[config.mk]
export PLATFORM = ihp-sg13g2
export DESIGN_NAME = mac_accumulator
export DESIGN_NICKNAME = d
export VERILOG_FILES = /design/src/rtl/mac_accumulator.sv
export SDC_FILE = /design/constraint.sdc
export NUM_CORES = 1
export LEC_CHECK = 0
export ABC_CLOCK_PERIOD_IN_PS = 4300
export BUFFER_PORTS_ARGS = -buffer_cell sg13g2_buf_1
export CORE_MARGIN = 30
export CORE_UTILIZATION = 55
export CTS_CLUSTER_DIAMETER = 60
export CTS_CLUSTER_SIZE = 4
export DETAILED_ROUTE_END_ITERATION = 16
export GPL_TIMING_DRIVEN = 0
export PLACE_DENSITY = 0.78
export SLEW_MARGIN = 15
export SYNTH_ARGS = -nofsm -noshare
export SYNTH_HDL_FRONTEND = slang
export SYNTH_SLANG_ARGS = --single-unit
[constraint.sdc]
create_clock -name clk -period 4.3 [get_ports clk]
set_input_delay 0.215 -clock clk [delete_from_list [all_inputs] [get_ports clk]]
set_output_delay 0.215 -clock clk [all_outputs]
set_load 0.05 [all_outputs]
[src/rtl/mac_accumulator.sv]
// rtl/mac_accumulator.sv - length-bounded unsigned multiply-accumulate with ready/valid handshakes
module mac_accumulator #(
  parameter int DATA_WIDTH  = 8,
  parameter int ACC_WIDTH   = 20,
  parameter int COUNT_WIDTH = 4
) (
  input  logic                   clk,
  input  logic                   rst_n,
  input  logic                   start,
  input  logic [COUNT_WIDTH-1:0] length,
  input  logic                   in_valid,
  output logic                   in_ready,
  input  logic [DATA_WIDTH-1:0]  a,
  input  logic [DATA_WIDTH-1:0]  b,
  output logic [ACC_WIDTH-1:0]   acc_out,
  output logic                   out_valid,
  input  logic                   out_ready,
  output logic                   overflow,
  output logic                   busy
);

  typedef enum logic [1:0] {
    IDLE  = 2'd0,
    ACCUM = 2'd1,
    DONE  = 2'd2
  } state_t;

  state_t                 state, state_next;
  logic [COUNT_WIDTH-1:0] counter;
  logic [2*DATA_WIDTH-1:0] product;
  logic [ACC_WIDTH:0]     sum;
  logic                   transfer;

  assign product  = a * b;
  // One spare bit on top of the accumulator catches the carry for the sticky flag.
  assign sum      = {1'b0, acc_out} + {{(ACC_WIDTH + 1 - 2*DATA_WIDTH){1'b0}}, product};
  assign transfer = (state == ACCUM) && in_valid;

  assign in_ready  = (state == ACCUM);
  assign out_valid = (state == DONE);
  assign busy      = (state != IDLE);

  always_ff @(posedge clk or negedge rst_n) begin
    if (!rst_n) begin
      state <= IDLE;
    end else begin
      state <= state_next;
    end
  end

  always_comb begin
    state_next = state;
    case (state)
      IDLE: begin
        if (start) begin
          state_next = (length == '0) ? DONE : ACCUM;
        end
      end
      ACCUM: begin
        if (in_valid && (counter == COUNT_WIDTH'(1))) begin
          state_next = DONE;
        end
      end
      DONE: begin
        if (out_ready) begin
          state_next = IDLE;
        end
      end
      default: state_next = IDLE;
    endcase
  end

  always_ff @(posedge clk or negedge rst_n) begin
    if (!rst_n) begin
      acc_out  <= '0;
      counter  <= '0;
      overflow <= 1'b0;
    end else if ((state == IDLE) && start) begin
      acc_out  <= '0;
      overflow <= 1'b0;
      counter  <= length;
    end else if (transfer) begin
      acc_out <= sum[ACC_WIDTH-1:0];
      counter <= counter - COUNT_WIDTH'(1);
      if (sum[ACC_WIDTH]) begin
        overflow <= 1'b1;
      end
    end
  end

endmodule

==> flow_summary.ini, run 1 <==
[setup_path]
crit_type = primary input to register
cp.arrival_ns = 3.70
required_ns = 4.38
worst_setup_path_end_kind = register
setup.worst_path.start_class = primary input
rr_worst_depth = 16
crit_fanout = 8

[yosys]
synth.ff_latch_count = 27
avgSynthCellArea_um2 = 11.3
synth_nets = 800
synth_ff_type = dfrbpq_1
syn-cell-area_um2 = 8760
ys_types = 32
yosysWarnings = 1
synthCells = 775
seq_area_frac_synth_pct = 15.1

[floorplan]
die_h_um = 186
io_pins = 49
die_x_um = 186
core_region_area_um2 = 15700
taps = 0
row_count = 33
initial_utilization_pct = 55.9
die_area_um2 = 34700

[sta]
holdWs_ns = 0.189
fin_tns_setup_ns = 0
fin_crit_sh_pct = 84.2
rsz0062_at_grt = false
hold_violations = 0
drv_fanout = 0
timing.fmax_ghz = 0.276
fin_skew_ns = 0.0127
relSlewSlack_pct = 86.1
slew_violations = 0
period_needed_ns = 3.62
tightestPinTransition_ns = 0.348
finalSetupViolations = 0
final.setup.worst_slack_ns = 0.681

[global_routing]
grt_pass1_vias = 5196
grt_usage_pct = 7.87
antenna_found_initial = 0
grt_use_metal2_pct = 21.1
grtUsagemetal4_pct = 0.194
grt_overflow = 0
grt_util_metal3_pct = 11.3
top_usage_layer = Metal2
grt_max_degree = 9
grt_pass1_wl_um = 32300

[clocking]
cts_made_buffers = 5
clk_pin_slew_ns = 0.05
clkSinkCount = 27
hold_buffers = 0
clk_latency_ns = 0.21
clk_path_buf_depth = 2
cts_tree = built
clk_root_buffer_cell = buf_4
cts_resized = 0
h-tree-depth = 2
post-cts-setup-buffer-count = 0

[power_and_ir_drop]
ir_drop_mv = 5.57
power.density_nw_per_um2 = 231
p_leak_nw = 427

[route]
wl_metal2_um = 10800
wl_per_cell_um = 24.0
drc = 0
antenna_left = 0
dr_wl_metal4_um = 1400
dr_total_vias = 5527
detailedRoute.firstIterationViolations = 493
drt-total-wl_um = 20500
route.metal3.wl_um = 8240
via_per_inst = 6.46
drt_pre_antenna_iters = 5

[finish]
final_net_count = 881
layout-drive-gt1-share_pct = 2.92
area_growth_syn_to_layout_pct = 7.02
final_cells = 855
antenna_cells = 0
design_area_um2 = 9380

[min_path]
min_path_cells = 3
holdCritPathClass = primary input to register

[placed_design]
pre_cts_slack_ns = 0.496
io_buffer_count = 39
post_dp_cell_area_um2 = 9300
gp_congestion = 0.480
dpl.cell_count = 849
hpwlAfterDp_um = 17200

[flow_run]
max_cap_viol_count = 0

[outcome]
status = complete, no violations
-- through the flow --
stage,utilization (%),total power [mW]
6_report,59.8,2.16
5_1_grt,59.8,2.34
4_1_cts,59.8,2.16
3_5_place_dp,59.3,2.05
3_3_place_gp,57.7,1.97
2_1_floorplan,-,1.72
-- worst paths after layout --
| path | startpoint | endpoint | slack (ns) |
|---|---|---|---|
| worst max-delay path | a[3] | acc_out[16] | 0.68 |
| worst min-delay path | length[2] | counter[2] | 0.19 |
| worst max register to register | acc_out[7] | overflow | 1.05 |
| worst min register to register | state[1] | state[1] | 0.33 |
| max in group asynchronous | rst_n | acc_out[3] | 3.51 |
| min in group asynchronous | rst_n | acc_out[11] | 0.40 |
-- worst max-delay path, stage by stage --
cell	delay (ns)
buf_1	0.14
buf_16	0.11
buf_1	0.15
buf_1	0.13
buf_1	0.17
a22oi_1	0.10
o21ai_1	0.21
inv_1	0.09
a21oi_1	0.10
or2_1	0.14
xnor2_1	0.17
xor2_1	0.16
xor2_1	0.31
nor4_1	0.19
nor4_1	0.33
a221oi_1	0.26
a221oi_1	0.32
o21ai_1	0.15
or4_1	0.21
nand3_1	0.04
-- cell families after synthesis --
group / Yosys count / synth area share, %
AND/OR/NAND/NOR: 339 / 32.7
AO/OA/AOI/OAI: 192 / 22.2
XOR/XNOR: 125 / 20.7
buffers and inverters: 86 / 8.12
flip-flops: 27 / 15.1
multiplexers: 6 / 1.24
-- cell usage in the layout, fill, tap and decap left out, drive strengths merged --
| cell type | n |
|---|---|
| nand2 | 125 |
| nor3 | 15 |
| or3 | 4 |
| dfrbpq | 27 |
| or4 | 1 |
| and2 | 21 |
| nor4 | 10 |
| and3 | 4 |
| nand3b | 4 |
| or2 | 20 |
| buf | 138 |
| inv | 28 |
| nor2 | 55 |
| nand2b | 19 |
| and4 | 1 |
| a221oi | 13 |
| a21o | 24 |
| mux2 | 6 |
| a22oi | 21 |
| o21ai | 84 |
| xnor2 | 91 |
| nand3 | 32 |
| nor2b | 10 |
| xor2 | 34 |
| a21oi | 50 |
| nand4 | 18 |
-- layout make-up --
cell class,count,area [µm²]
plain buffers,59,564
clock buffers,5,72.6
clock inverters,1,5.44
fillers,928,6310
inverters,27,147
multi-input cells,662,6730
flip-flops and latches,27,1320
repair buffers,74,537
-- state kept, by name (all words and copies together), names as in the netlist --
signal / flops
overflow: 1
counter: 4
acc_out: 20
state: 2
-- synthesized netlist by cell type, types with 13 or more instances --
master | n | area [µm²]
a21o_1 | 24 | 305
a21oi_1 | 49 | 445
a221oi_1 | 13 | 189
a22oi_1 | 21 | 228
and2_1 | 21 | 191
buf_1 | 42 | 305
dfrbpq_1 | 27 | 1320
inv_1 | 27 | 147
nand2_1 | 123 | 893
nand2b_1 | 19 | 172
nand3_1 | 32 | 290
nand4_1 | 18 | 196
nor2_1 | 55 | 399
nor3_1 | 15 | 136
o21ai_1 | 84 | 762
or2_1 | 20 | 181
xnor2_1 | 91 | 1320
xor2_1 | 34 | 494
-- layer usage --
metal	vias to the layer above	part of all wire (%)
Metal1	2812	-
Metal2	2467	53
Metal3	248	40
Metal4	0	6.8
Metal5	-	0
-- where the power goes --
part           total, mW  internal (mW)  switching [mW]
Clock              0.109         0.0441          0.0648
Sequential         0.512          0.460          0.0511
Combinational       1.54          0.597           0.944
Total               2.16           1.10            1.06
No activity file was read; power rests on OpenSTA's default activity.
==> inputs of run 2 (changes only) <==
--- a/config.mk
+++ b/config.mk
@@ -5,7 +5,7 @@
 export SDC_FILE = /design/constraint.sdc
 export NUM_CORES = 1
 export LEC_CHECK = 0
-export ABC_CLOCK_PERIOD_IN_PS = 4300
+export ABC_CLOCK_PERIOD_IN_PS = 3770
 export BUFFER_PORTS_ARGS = -buffer_cell sg13g2_buf_1
 export CORE_MARGIN = 30
 export CORE_UTILIZATION = 55
==> constraint.sdc (replaced) <==
create_clock -name clk -period 3.77 [get_ports clk]
set_input_delay 0.1885 -clock clk [delete_from_list [all_inputs] [get_ports clk]]
set_output_delay 0.1885 -clock clk [all_outputs]
set_load 0.05 [all_outputs]
==> flow_summary.ini, run 2 (synthesis gave the netlist of run 1 again) <==
[outcome]
status = complete, no violations

[finish]
antenna_cells = 0
fillerInstances = 925
max_flop_register = acc_out
largest_register_ffs = 20
regArea_um2 = 1320
final_cell_mix = nand2_1, buf_1, xnor2_1
top_regs = acc_out (20), counter (4), state (2)
layout_commonest_cell = nand2_1
final_net_count = 885
layout-drive-gt1-share_pct = 3.03
area_growth_syn_to_layout_pct = 7.37
multi_input_area_um2 = 6730
design_area_um2 = 9410

[setup_path]
startpoint = a[3]
setup.worst_path.start_class = primary input
crit_fanout = 8
crit_type = primary input to register
worst_setup_path_end_kind = register
cp.arrival_ns = 3.63
reg2reg_from = acc_out[6]
required_ns = 3.85

[min_path]
holdCritPathClass = primary input to register
min_from = length[2]

[sta]
hold_violations = 0
finalSetupViolations = 0
drv_fanout = 0
tightestPinTransition_ns = 0.343
slew_violations = 0
fin_tns_setup_ns = 0
fin_crit_sh_pct = 94.3
timing.fmax_ghz = 0.281
rsz0062_at_grt = false
relSlewSlack_pct = 86.3
period_needed_ns = 3.55
fin_skew_ns = 0.0125

[clocking]
cts_tree = built
hold_buffers = 0
clkSinkCount = 27
clk_pin_slew_ns = 0.05
cts_resized = 0
cts_made_buffers = 5
clk_path_buf_depth = 2
post-cts-setup-buffer-count = 0
clk_root_buffer_cell = buf_4
clk_latency_ns = 0.21
h-tree-depth = 2

[global_routing]
antenna_found_initial = 0
grt_overflow = 0
grt_pass1_vias = 5196
grt_usage_pct = 7.87
grt_max_degree = 9
grt_pass1_wl_um = 32300

[placed_design]
gp_congestion = 0.480
post_dp_cell_area_um2 = 9300
hpwlAfterDp_um = 17200
io_buffer_count = 39

[power_and_ir_drop]
power.density_nw_per_um2 = 264
ir_drop_mv = 6.33
finalPower_mw = 2.48
p_leak_nw = 426

[route]
drt-total-wl_um = 20600
drt_pre_antenna_iters = 5
dr_total_vias = 5571
detailedRoute.firstIterationViolations = 502
antenna_left = 0
via_per_inst = 6.49
wl_per_cell_um = 23.9
drc = 0

[floorplan]
taps = 0
core_region_area_um2 = 15700
die_h_um = 186
row_count = 33
io_pins = 49
die_x_um = 186
die_area_um2 = 34700
initial_utilization_pct = 55.9

[flow_run]
max_cap_viol_count = 0
## run 2: critical path: stages
cell,delay [ns]
buf_1,0.14
buf_16,0.11
buf_1,0.16
buf_1,0.13
buf_1,0.17
a22oi_1,0.10
o21ai_1,0.21
inv_1,0.09
a21oi_1,0.10
or2_1,0.14
xnor2_1,0.17
xor2_1,0.16
xor2_1,0.31
nor4_1,0.18
nor4_1,0.33
a221oi_1,0.23
a221oi_1,0.32
o21ai_1,0.16
or4_1,0.21
nand3_1,0.04
## run 2: final cells by class
class,count,share of cell area [%]
multi-input combinational,662,71.5
buffer,59,6.00
inverter,27,1.56
sequential,27,14.1
clock buffer,5,0.771
clock inverter,1,0.0579
timing repair buffer,78,6.04
## run 2: per-stage QoR
step / setup WS [ns] / utilization [%] / hold WS (ns) / instances
after CTS: 0.200 / 59.8 / 0.150 / 855
after floorplan: 0.963 / - / 0.280 / 775
after global routing: 0.00741 / 60.0 / 0.162 / 859
final: 0.216 / 60.0 / 0.162 / 859
after global placement: 0.345 / 57.7 / 0.298 / 814
after detailed placement: -0.00753 / 59.3 / 0.311 / 849
## run 2: path summary, 6_finish.rpt
kind	slack, ns	cells past startpoint	endpoint
setup / recovery	0.22	20	acc_out[16]
hold / removal	0.16	3	counter[2]
setup reg to reg	0.56	16	acc_out[16]
hold reg to reg	0.33	1	state[1]
max in group asynchronous	3.02	3	state[1]
min in group asynchronous	0.39	2	acc_out[11]
## run 2: layer usage
layer	routed length, µm	vias to the layer above	global-route usage [%]
Metal5	0	-	0
Metal4	1370	0	0.194
Metal3	8270	269	11.3
Metal2	10900	2483	21.1
Metal1	-	2819	-
## run 2: where the power goes
group | internal (mW) | switching, mW
clock network | 0.0503 | 0.0751
logic | 0.691 | 1.08
registers | 0.525 | 0.0586
total | 1.27 | 1.21
==> inputs of run 3 (changes only) <==
--- a/config.mk
+++ b/config.mk
@@ -7,13 +7,14 @@
 export LEC_CHECK = 0
 export ABC_CLOCK_PERIOD_IN_PS = 3770
 export BUFFER_PORTS_ARGS = -buffer_cell sg13g2_buf_1
+export CORE_ASPECT_RATIO = 1.25
 export CORE_MARGIN = 30
 export CORE_UTILIZATION = 55
 export CTS_CLUSTER_DIAMETER = 60
 export CTS_CLUSTER_SIZE = 4
 export DETAILED_ROUTE_END_ITERATION = 16
 export GPL_TIMING_DRIVEN = 0
-export PLACE_DENSITY = 0.78
+export PLACE_DENSITY = 0.74
 export SLEW_MARGIN = 15
 export SYNTH_ARGS = -nofsm -noshare
 export SYNTH_HDL_FRONTEND = slang
==> flow_summary.ini, run 3 (synthesis gave the netlist of run 1 again) <==
[sta]
slew_violations = 0
rsz0062_at_grt = false
relSlewSlack_pct = 87.0
drv_fanout = 0
final.setup.worst_slack_ns = 0.282
fin_skew_ns = 0.00704
hold_violations = 0
timing.fmax_ghz = 0.287
fin_crit_sh_pct = 92.5
fin_tns_setup_ns = 0
period_needed_ns = 3.49
tightestPinTransition_ns = 0.325
finalSetupViolations = 0

[clocking]
clk_latency_ns = 0.15
clkSinkCount = 27
cts_made_buffers = 5
clk_pin_slew_ns = 0.04
cts_tree = built
clk_root_buffer_cell = buf_8
clk_path_buf_depth = 2
h-tree-depth = 2

[floorplan]
core_region_area_um2 = 15700
io_pins = 49
die_h_um = 201
row_count = 37
taps = 0
die_area_um2 = 34800
die_x_um = 173
initial_utilization_pct = 55.8

[global_routing]
grt_usage_pct = 7.74
grt_max_degree = 9
grt_pass1_wl_um = 32000
grt_pass1_vias = 5156
grt_overflow = 0
antenna_found_initial = 0

[finish]
top_regs = acc_out (20), counter (4), state (2)
layout-drive-gt1-share_pct = 3.14
largest_register_ffs = 20
area_growth_syn_to_layout_pct = 7.91
regArea_um2 = 1320
layout_commonest_cell = nand2_1
max_flop_register = acc_out
design_area_um2 = 9450
antenna_cells = 0
fillerInstances = 927
final_cells = 859
final_cell_mix = nand2_1, buf_1, xnor2_1
final_net_count = 885
multi_input_area_um2 = 6730

[route]
drt_pre_antenna_iters = 5
via_per_inst = 6.52
drt-total-wl_um = 20500
drc = 0
dr_total_vias = 5600
antenna_left = 0
wl_per_cell_um = 23.8
detailedRoute.firstIterationViolations = 388

[placed_design]
gp_congestion = 0.534
post_dp_cell_area_um2 = 9300
hpwlAfterDp_um = 17100
io_buffer_count = 39
pre_cts_slack_ns = 0.0283
dpl.cell_count = 849

[power_and_ir_drop]
p_leak_nw = 429
ir_drop_mv = 4.41
power.density_nw_per_um2 = 272

[flow_run]
max_cap_viol_count = 0

[setup_path]
crit_fanout = 8
startpoint = a[3]
worst_setup_path_end_kind = register
required_ns = 3.78
setup.worst_path.start_class = primary input
reg2reg_from = acc_out[7]
cp.arrival_ns = 3.50
crit_type = primary input to register

[min_path]
min_from = length[2]
holdCritPathClass = primary input to register

[outcome]
status = complete, no violations
## run 3: cell count changes in the layout (fill, tap and decap cells not counted)
cell,before,now
buf_1,119,118
buf_2,11,12
buf_4,7,2
buf_8,4,9
## run 3: per-stage QoR
stage / util, % / power [mW] / hold WS, ns
floorplan: - / 1.97 / 0.280
global placement: 57.6 / 2.28 / 0.300
detailed placement: 59.2 / 2.35 / 0.302
CTS: 60.0 / 2.54 / 0.202
global route: 60.2 / 2.77 / 0.205
finish: 60.2 / 2.57 / 0.212
## run 3: metal layers
layer   global-route usage (%)  routed length, µm  vias to the layer above
Metal1                       -                  -                     2825
Metal2                    20.7              10400                     2486
Metal3                    11.2               8520                      285
Metal4                   0.367               1510                        4
Metal5                       0                 39                        -
## run 3: path summary, 6_finish.rpt
check,endpoint,slack (ns),cells after the start
setup / recovery,acc_out[15],0.28,21
hold / removal,counter[2],0.21,3
setup reg to reg,acc_out[15],0.59,16
hold reg to reg,state[1],0.31,1
max in group asynchronous,acc_out[0],2.67,4
min in group asynchronous,acc_out[9],0.26,1
## run 3: repair_timing
action / in CTS / in global routing
endpoints found under the hold margin: 0 / 0
setup endpoints to repair: 0 / 4
setup buffers: 0 / 4
hold buffers: 0 / 0
resized for setup: 0 / 1
## run 3: final cells by class
type,instances,share of cell area (%)
buffer,59,5.97
clock inverter,1,0.0576
multi-input combinational,662,71.2
sequential,27,14.0
timing repair buffer,78,6.03
clock buffer,5,1.25
inverter,27,1.55
## run 3: power breakdown
group	internal, mW	switching, mW	total, mW
clock network	0.0992	0.0819	0.181
registers	0.528	0.0611	0.589
logic	0.699	1.10	1.80
total	1.33	1.24	2.57
## run 3: critical path: stages
cell,delay (ns)
buf_1,0.13
buf_16,0.11
buf_1,0.16
buf_1,0.14
buf_2,0.15
a22oi_1,0.09
o21ai_1,0.22
inv_1,0.10
a21oi_1,0.10
or2_1,0.13
xnor2_1,0.17
xor2_1,0.17
xor2_1,0.24
buf_2,0.14
mux2_1,0.16
a22oi_1,0.17
a221oi_1,0.20
a221oi_1,0.32
nand2_1,0.13
mux2_1,0.15
nand4_1,0.12
